**src/rtl/sr_iter_if.sv**
```systemverilog
`default_nettype none
// sr_iter_if: start/done handshake and operand/result bus of the iterative right shifter.
// Rev 1.0
interface sr_iter_if #(
  parameter int WIDTH   = 32,
  parameter int SHAMT_W = 5
);
  logic               start;
  logic [WIDTH-1:0]   in;
  logic [SHAMT_W-1:0] shamt;
  logic [1:0]         op;
  logic               busy;
  logic               done;
  logic [WIDTH-1:0]   outp;

  modport master (output start, in, shamt, op, input  busy, done, outp);
  modport slave  (input  start, in, shamt, op, output busy, done, outp);
endinterface
`default_nettype wire

```
**src/rtl/sr_iter.sv**
```systemverilog
`default_nettype none
// sr_iter: multi-cycle SRL/SRA right shifter, one binary-weighted stage per clock (MSB first).
// Optional rotate-right on op=10 enabled by macro SR_ITER_ROTATE_EN. Rev 1.0
module sr_iter #(
  parameter int WIDTH   = 32,
  parameter int SHAMT_W = 5
) (
  input  wire logic clk,
  input  wire logic reset,
  sr_iter_if.slave  bus
);
  localparam int CNT_W = (SHAMT_W > 1) ? $clog2(SHAMT_W) : 1;

  typedef enum logic [0:0] {IDLE = 1'b0, SHIFT = 1'b1} state_t;

  state_t             state;
  logic [WIDTH-1:0]   work;
  logic [SHAMT_W-1:0] shamt_q;
  logic [1:0]         op_q;
  logic               sign_q;
  logic [CNT_W-1:0]   cnt;

  logic [SHAMT_W-1:0] amt;
  logic [WIDTH-1:0]   srl_val;
  logic [WIDTH-1:0]   fill_mask;
  logic [WIDTH-1:0]   stage_val;
`ifdef SR_ITER_ROTATE_EN
  logic [SHAMT_W-1:0] rot_amt;
`endif

  // One stage of weight 2**cnt; bits vacated at the top are patched per op.
  always_comb begin
    amt       = SHAMT_W'(1) << cnt;
    srl_val   = work >> amt;
    fill_mask = ~({WIDTH{1'b1}} >> amt);
`ifdef SR_ITER_ROTATE_EN
    rot_amt   = SHAMT_W'(0) - amt;
`endif
    stage_val = work;
    if (shamt_q[cnt]) begin
      stage_val = srl_val;
      if (op_q == 2'b01) begin
        stage_val = srl_val | (sign_q ? fill_mask : '0);
      end
`ifdef SR_ITER_ROTATE_EN
      else if (op_q == 2'b10) begin
        stage_val = srl_val | (work << rot_amt);
      end
`endif
    end
  end

  always_ff @(posedge clk) begin
    if (reset) begin
      state    <= IDLE;
      bus.busy <= 1'b0;
      bus.done <= 1'b0;
      bus.outp <= '0;
      work     <= '0;
      shamt_q  <= '0;
      op_q     <= 2'b00;
      sign_q   <= 1'b0;
      cnt      <= '0;
    end else begin
      bus.done <= 1'b0;
      case (state)
        IDLE: begin
          if (bus.start) begin
            work     <= bus.in;
            shamt_q  <= bus.shamt;
            op_q     <= bus.op;
            sign_q   <= bus.in[WIDTH-1];
            cnt      <= CNT_W'(SHAMT_W - 1);
            bus.busy <= 1'b1;
            state    <= SHIFT;
          end
        end
        SHIFT: begin
          if (cnt == '0) begin
            bus.outp <= stage_val;
            bus.done <= 1'b1;
            bus.busy <= 1'b0;
            state    <= IDLE;
          end else begin
            work <= stage_val;
            cnt  <= cnt - 1'b1;
          end
        end
        default: state <= IDLE;
      endcase
    end
  end
endmodule
`default_nettype wire

```
**src/flat_wrapper.sv**
```systemverilog
// flat-port wrapper written by rule: the top's interface ports become plain ports
module sr_iter_flat 
#(
  parameter int WIDTH   = 32,
  parameter int SHAMT_W = 5
)
  (clk, reset, bus_start, bus_in, bus_shamt, bus_op, bus_busy, bus_done, bus_outp);
  sr_iter_if #(.WIDTH(WIDTH), .SHAMT_W(SHAMT_W)) bus_i ();
  input  wire logic clk;
  input  wire logic reset;
  input wire logic [$bits(bus_i.start)-1:0] bus_start;
  input wire logic [$bits(bus_i.in)-1:0] bus_in;
  input wire logic [$bits(bus_i.shamt)-1:0] bus_shamt;
  input wire logic [$bits(bus_i.op)-1:0] bus_op;
  output wire logic [$bits(bus_i.busy)-1:0] bus_busy;
  output wire logic [$bits(bus_i.done)-1:0] bus_done;
  output wire logic [$bits(bus_i.outp)-1:0] bus_outp;
  assign bus_i.start = bus_start;
  assign bus_i.in = bus_in;
  assign bus_i.shamt = bus_shamt;
  assign bus_i.op = bus_op;
  assign bus_busy = bus_i.busy;
  assign bus_done = bus_i.done;
  assign bus_outp = bus_i.outp;
  sr_iter #(.WIDTH(WIDTH), .SHAMT_W(SHAMT_W)) u_core (.clk(clk), .reset(reset), .bus(bus_i));
endmodule
```
**config.mk**
```make
export PLATFORM = ihp-sg13g2
export DESIGN_NAME = sr_iter_flat
export DESIGN_NICKNAME = d
export VERILOG_FILES = /design/src/rtl/sr_iter_if.sv /design/src/rtl/sr_iter.sv /design/src/flat_wrapper.sv
export SDC_FILE = /design/constraint.sdc
export NUM_CORES = 1
export LEC_CHECK = 0
export BUFFER_PORTS_ARGS = -buffer_cell sg13g2_buf_1
export CAP_MARGIN = 40
export CORE_MARGIN = 35
export CORE_UTILIZATION = 56
export DETAILED_ROUTE_END_ITERATION = 16
export PLACE_DENSITY = 0.76
export RECOVER_POWER = 100
export SYNTH_ARGS = -nofsm -noshare
export SYNTH_HDL_FRONTEND = slang
export SYNTH_SLANG_ARGS = --single-unit
```
**constraint.sdc**
```tcl
create_clock -name clk -period 1.4 [get_ports clk]
set_input_delay 0.28 -clock clk [delete_from_list [all_inputs] [get_ports clk]]
set_output_delay 0.28 -clock clk [all_outputs]
set_load 0.05 [all_outputs]
```
==> results of run 1 <==
## path summary, 6_finish.rpt
path                           start             endpoint  slack (ns)  cells after the start
setup / recovery       u_core.cnt[1]  u_core.bus.outp[21]      -0.005                      9
setup reg to reg       u_core.cnt[1]  u_core.bus.outp[21]      -0.005                      9
hold / removal          bus_shamt[4]    u_core.shamt_q[4]        0.11                      3
hold reg to reg   u_core.bus.outp[5]   u_core.bus.outp[5]        0.28                      2
## registers in the layout, indices dropped and copies added (netlist names)
signal           count
u_core.bus.outp     32
u_core.work         32
u_core.shamt_q       5
u_core.cnt           3
u_core.op_q          2
u_core.bus.busy      1
u_core.bus.done      1
u_core.sign_q        1
u_core.state         1
## through the flow
step / utilization [%] / std cells / hold WS [ns] / power (mW) / worst slack [ns]
2_1_floorplan: - / 709 / 0.277 / 4.23 / 0.134
5_1_grt: 71.4 / 863 / 0.0896 / 6.40 / -0.0448
3_3_place_gp: 68.0 / 831 / 0.271 / 4.64 / 0.0218
6_report: 71.4 / 863 / 0.110 / 6.17 / -0.00496
4_1_cts: 70.7 / 853 / 0.0958 / 6.14 / -0.0127
3_5_place_dp: 68.0 / 831 / 0.276 / 4.68 / -0.0206
## worst min-delay path, cell delays in order
cell	delay (ns)
buf_1	0.05
nand2_1	0.03
a21oi_1	0.05
## metal layers
metal | track usage (%) | up-vias
Metal4 | 0.442 | 4
Metal5 | 0 | -
Metal2 | 20.5 | 2447
Metal3 | 12.9 | 293
Metal1 | - | 2689
## cell usage in the layout, fill, tap and decap left out, drive strengths merged, types with 24 or more instances in the layout
cell and n:
nand2 86, o21ai 96, a21oi 54, buf 224, mux2 26, inv 30
a22oi 24, dfrbpq 78, tiehi 78, a221oi 28, nor2 38
## power breakdown
group	internal, mW	switching, mW
registers	3.24	0.160
clock network	0.866	0.600
logic	0.544	0.761
total	4.65	1.52
## repair_timing
item / CTS / global route
setup endpoints to repair: 9 / 37
setup buffers: 3 / 10
hold endpoints to repair: 0 / 0
pin swaps: 2 / 10
gates resized for setup: 4 / 13
## logic make-up after synthesis
| kind of cell | count (synthesis) | synth area share [%] |
|---|---|---|
| AOI/OAI and AO/OA | 215 | 23.4 |
| and+or+nand+nor | 201 | 17.6 |
| buffers and inverters | 100 | 8.60 |
| DFF | 78 | 40.8 |
| muxes | 37 | 9.51 |
| other | 1 | 0.0775 |
## layout make-up
class / instances / share of cell area [%]
Clock buffer: 17 / 3.41
Clock inverter: 2 / 0.0946
Inverter: 28 / 1.34
Multi-Input combinational cell: 453 / 41.2
Sequential cell: 78 / 33.2
Tie cell: 78 / 4.92
Timing Repair Buffer: 207 / 15.8
==> PnR_summary.wiki, run 1 <==
{| class="wikitable"
! Metric !! Value
|-
| DRC violations left || 0
|-
| Global placement routability congestion || 0.515
|-
| Slew of the pin with the lowest slew margin || 0.268 ns
|-
| Via Count || 5433
|-
| Number of hold violations in the final report || 0
|-
| Total number of clock tree sinks || 78
|-
| Cell at the root of the clock tree || buf_4
|-
| Number of synthesis warnings || 1
|-
| Number of buffers inserted for hold repair after clock tree synthesis || 0
|-
| Post-Syn Area || 9370 um^2
|-
| Library cell contributing the largest single delay on the critical path || dfrbpq_2
|-
| Core Area || 16100 um^2
|-
| Number of max-fanout violations in the final report || 1
|-
| Number of rows created at floorplan || 33
|-
| Number of violations of the max-capacitance limit || 0
|-
| Final setup violation count || 1
|-
| IO Pins || 76
|-
| Most numerous cell in the Yosys netlist || o21ai_1
|-
| CP Buf/Inv Count || 4
|-
| Multi-input logic area || 4750 um^2
|-
| Type of destination of the critical path || register
|-
| Storage element area || 3820 um^2
|-
| Sequential fraction of the synthesis area || 40.8%
|-
| Floorplan die width || 199 um
|-
| Top cells by count, synth || o21ai_1 (96), nand2_1 (85), dfrbpq_1 (78), a21oi_1 (54), buf_1 (47)
|-
| TritonCTS clock tree || done
|-
| Starting DRT DRC Count || 388
|-
| Synth Register Bits || 78
|-
| Y dimension of the die || 199 um
|-
| Metal2 WL || 11900 um
|-
| Average detailed-routed wire length per instance || 28.5 um
|-
| Number of unique standard cell types used by synthesis || 29
|-
| Detailed placer's ending HPWL || 20000 um
|-
| # fillers || 787
|-
| Total wire length || 24600 um
|-
| Metal4 routed WL || 1790 um
|-
| Class of the most critical setup path || register to register
|-
| Chain of cells forming the critical path || mux2_1 > a22oi_1 > buf_2 > nand2_2 > buf_8 > a22oi_1 > buf_1 > buf_1 > a21o_1
|-
| Data arrival time of the critical path || 1.63 ns
|-
| Setup WS post-layout || -0.00496 ns
|-
| Per-instance average area after synthesis || 14.8 um^2
|-
| Inserted Clock Buffers || 17
|-
| Final cell area excluding filler cells || 11500 um^2
|-
| Initial core utilization || 58.2%
|-
| CTS clk-pin slew, worst paths || 0.04 ns
|-
| Number of max-slew violations in the final report || 0
|-
| Largest driver fanout on the critical path || 6
|-
| Pre-Repair DR Iteration Count || 5
|-
| Routed Antenna Nets || 0
|-
| Tcrit/Tclk final || 100%
|-
| Cell type with the highest aggregate area in the netlist || dfrbpq_1
|-
| Wire length of the first global-routing pass || 37400 um
|-
| Count of input and output buffers || 75
|-
| Inserted Diodes || 0
|-
| Leading post-synthesis cells by cell area || dfrbpq_1 (41%), o21ai_1 (9.3%), nand2_1 (6.6%)
|-
| Metal3 routed wirelength || 10900 um
|-
| Clock Latency Late Sink || 0.34 ns
|-
| Crit path max-delay family || buffers and inverters
|-
| Final critical path time including I/O delays and setup || 1.40 ns
|-
| VDD IR max || 16.9 mV
|-
| Leftover overflow at the end of global routing || 0
|-
| Gate count of the mapped netlist || 632
|-
| Proportion of layout cells with a drive suffix above 1 || 8.81%
|-
| Cell area reported after detailed placement || 10900 um^2
|-
| Highest Clock Rate || 712 MHz
|-
| Most common flop cell mapped by yosys || dfrbpq_1
|-
| Delay contributed by the slowest stage of the critical path || 0.22 ns
|-
| Per-cell via count in the routed design || 6.30
|-
| Highest routing layer actually used || Metal5
|-
| Data required time of the worst path || 1.63 ns
|-
| Failing checks || fanout limit, setup timing
|-
| All-Layer GR Usage || 8.26%
|-
| Worst hold-check path type || input pin to register
|-
| Tightest slew margin relative to the limit || 89.3%
|-
| Pin count of the biggest net entering global routing || 17
|-
| Accumulated negative setup slack || -0.00496 ns
|-
| Maximum level of the CTS H-tree || 4
|-
| Clk buf depth || 2
|-
| Die Area || 39700 um^2
|-
| Leakage dissipation || 348 nW
|-
| Clock Skews || 0.0108 ns
|-
| Net total in the final layout || 905
|-
| Status || complete, but fails checks
|-
| Top-area cell type share of the netlist area || 40.8%
|-
| Antenna violations before repair || 0
|-
| Power density over the cells || 537 nW/um^2
|-
| Nature of the critical path startpoint || register
|-
| Number of global-route vias before repair || 5262
|-
| Tap cells || 0
|-
| Synthesis-to-layout area growth || 22.8%
|}
Note: power is estimated with default switching activity, not from simulation.
==> run 2, diff against run 1 <==
Settings changed: BUFFER_PORTS_ARGS -buffer_cell sg13g2_buf_1 to -buffer_cell sg13g2_buf_2, CTS_CLUSTER_DIAMETER from default to 80.
==> PnR_summary.wiki, run 2 (synthesis results as in run 1) <==
{| class="wikitable"
! Metric !! Value
|-
| Clock Latency Late Sink || 0.34 ns
|-
| Total number of clock tree sinks || 78
|-
| Slew of the pin with the lowest slew margin || 0.324 ns
|-
| Wire length of the first global-routing pass || 36900 um
|-
| Number of global-route vias before repair || 5201
|-
| Nature of the critical path startpoint || register
|-
| IO Pins || 76
|-
| Beginning of the worst hold path || bus_shamt[2]
|-
| Maximum level of the CTS H-tree || 4
|-
| Worst setup timing slack at the placement stage || 0.0112 ns
|-
| Number of hold violations in the final report || 0
|-
| RSZ-0062 raised after global routing || yes
|-
| Largest driver fanout on the critical path || 8
|-
| Most Frequent Cell on Critical Path || buf_1
|-
| TritonCTS clock tree || done
|-
| Most common cell after layout, fill and taps aside || buf_1
|-
| CTS clk-pin slew, worst paths || 0.03 ns
|-
| Final setup violation count || 0
|-
| Number of buffers inserted for hold repair after clock tree synthesis || 0
|-
| Number of max-slew violations in the final report || 0
|-
| Flop2flop setup slack || 0.04 ns
|-
| Multi-input logic area || 4750 um^2
|-
| Cell area reported after detailed placement || 11000 um^2
|-
| Count of input and output buffers || 75
|-
| Data arrival time of the critical path || 1.58 ns
|-
| Tap cells || 0
|-
| # fillers || 790
|-
| Die Area || 39700 um^2
|-
| Reg2Reg Launch Point || u_core.cnt[2]
|-
| Average detailed-routed wire length per instance || 29.0 um
|-
| Per-cell via count in the routed design || 6.38
|-
| Final cell area excluding filler cells || 11600 um^2
|-
| Clock Skews || 0.0125 ns
|-
| Via Count || 5437
|-
| Worst hold-check path type || input pin to register
|-
| Failing checks || fanout limit
|-
| Inserted Diodes || 0
|-
| Routed Antenna Nets || 0
|-
| Global placement routability congestion || 0.516
|-
| Inserted Clock Buffers || 17
|-
| Core Area || 16100 um^2
|-
| Number of violations of the max-capacitance limit || 0
|-
| Detailed placer's ending HPWL || 19700 um
|-
| Number of max-fanout violations in the final report || 1
|-
| Starting DRT DRC Count || 327
|-
| Placed instance count || 819
|-
| Number of cell instances on the worst register-to-register path || 7
|-
| Type of destination of the critical path || register
|-
| Highest Clock Rate || 734 MHz
|-
| All-Layer GR Usage || 8.20%
|-
| Chain of cells forming the critical path || buf_1 > buf_1 > buf_2 > a221oi_1 > a21oi_1 > o21ai_1 > nor2b_1
|-
| Cell at the root of the clock tree || buf_4
|-
| Storage element area || 3820 um^2
|-
| Number of rows created at floorplan || 33
|-
| End of the worst register-to-register path || u_core.work[12]
|-
| Class of the most critical setup path || register to register
|-
| Largest registers ranked by flip-flop count || u_core.bus.outp: 32 flops, u_core.work: 32 flops, u_core.shamt_q: 5 flops
|-
| Net total in the final layout || 894
|-
| Leftover overflow at the end of global routing || 0
|-
| Library cell contributing the largest single delay on the critical path || dfrbpq_1
|-
| Tcrit/Tclk final || 97.3%
|-
| Setup WS post-layout || 0.0382 ns
|-
| Pin count of the biggest net entering global routing || 17
|-
| Endpoint of the worst hold-timing path || u_core.shamt_q[2]
|-
| Metal2 WL || 11700 um
|-
| Data required time of the worst path || 1.62 ns
|-
| Leakage dissipation || 350 nW
|-
| Leading cell types in the layout, fill and taps excluded || buf_1 (108), o21ai_1 (96), nand2_1 (83)
|-
| Hold Crit Depth || 3
|-
| DRC violations left || 0
|-
| Final critical path time including I/O delays and setup || 1.36 ns
|-
| Synthesis-to-layout area growth || 23.3%
|-
| Status || complete, but fails checks
|-
| Metal4 routed WL || 1800 um
|-
| Antenna violations before repair || 0
|-
| VDD IR max || 11.4 mV
|-
| Worst Hold Margin || 0.112 ns
|-
| Power density over the cells || 535 nW/um^2
|-
| Proportion of layout cells with a drive suffix above 1 || 14.0%
|-
| Floorplan die width || 199 um
|-
| Clk buf depth || 2
|-
| Pre-Repair DR Iteration Count || 5
|-
| Metal3 routed wirelength || 11200 um
|-
| Delay contributed by the slowest stage of the critical path || 0.22 ns
|-
| Tightest slew margin relative to the limit || 87.1%
|-
| Number of non-filler instances in the completed layout || 852
|-
| Initial core utilization || 58.2%
|-
| Total wire length || 24700 um
|-
| Y dimension of the die || 199 um
|-
| Final Core Density || 71.7%
|}
## run 2: cell types whose count changed in the layout (fill, tap and decap cells not counted)
cell	change
buf_8	+1
dfrbpq_2	+1
buf_1	-52
buf_4	+6
buf_2	+34
nand2_2	+1
nand2_1	-1
dfrbpq_1	-1
## run 2: report_power, final
group	internal, mW	switching (mW)
registers	3.24	0.164
logic	0.563	0.755
clock network	0.866	0.593
## run 2: through the flow
stage / setup TNS [ns] / power, mW
2_1_floorplan: 0 / 4.23
3_3_place_gp: 0 / 4.65
3_5_place_dp: 0 / 4.68
4_1_cts: 0 / 6.15
5_1_grt: -0.478 / 6.41
6_report: 0 / 6.18
## run 2: layout make-up
type                    instances  area share, %
clock buffers                  17           3.39
tie cells                      78           4.90
inverters                      28           1.33
repair buffers                196           16.1
flip-flops and latches         78           33.1
clock inverters                 2         0.0942
multi-input cells             453           41.1
## run 2: critical path, delay by kind of cell, from the launching register on
kind	cells	cell delay (ns)
compound gates	3	0.46
buf+inv	3	0.43
simple gates	1	0.12
flops	1	0.22
## run 2: routing by layer
metal | vias up | track usage (%) | part of all wire (%)
Metal1 | 2664 | - | -
Metal2 | 2493 | 19.9 | 47
Metal3 | 276 | 13.2 | 45
Metal4 | 4 | 0.431 | 7.3
Metal5 | - | 0 | 0.26
## run 2: worst max path at each step
| stage | cells after the start | to | from |
|---|---|---|---|
| 6_report | 7 | u_core.work[12] | u_core.cnt[2] |
| 5_1_grt | 9 | u_core.work[19] | u_core.cnt[1] |
| 4_1_cts | 8 | u_core.work[3] | u_core.cnt[1] |
| 3_5_place_dp | 9 | u_core.work[6] | u_core.cnt[1] |
| 3_3_place_gp | 5 | u_core.work[29] | bus_start |
| 2_1_floorplan | 10 | u_core.work[10] | u_core.cnt[1] |
## run 2: repair_timing
item / CTS / global route
pin swaps: 0 / 12
setup buffers: 0 / 14
gates resized for setup: 2 / 32
setup endpoints to repair: 2 / 65
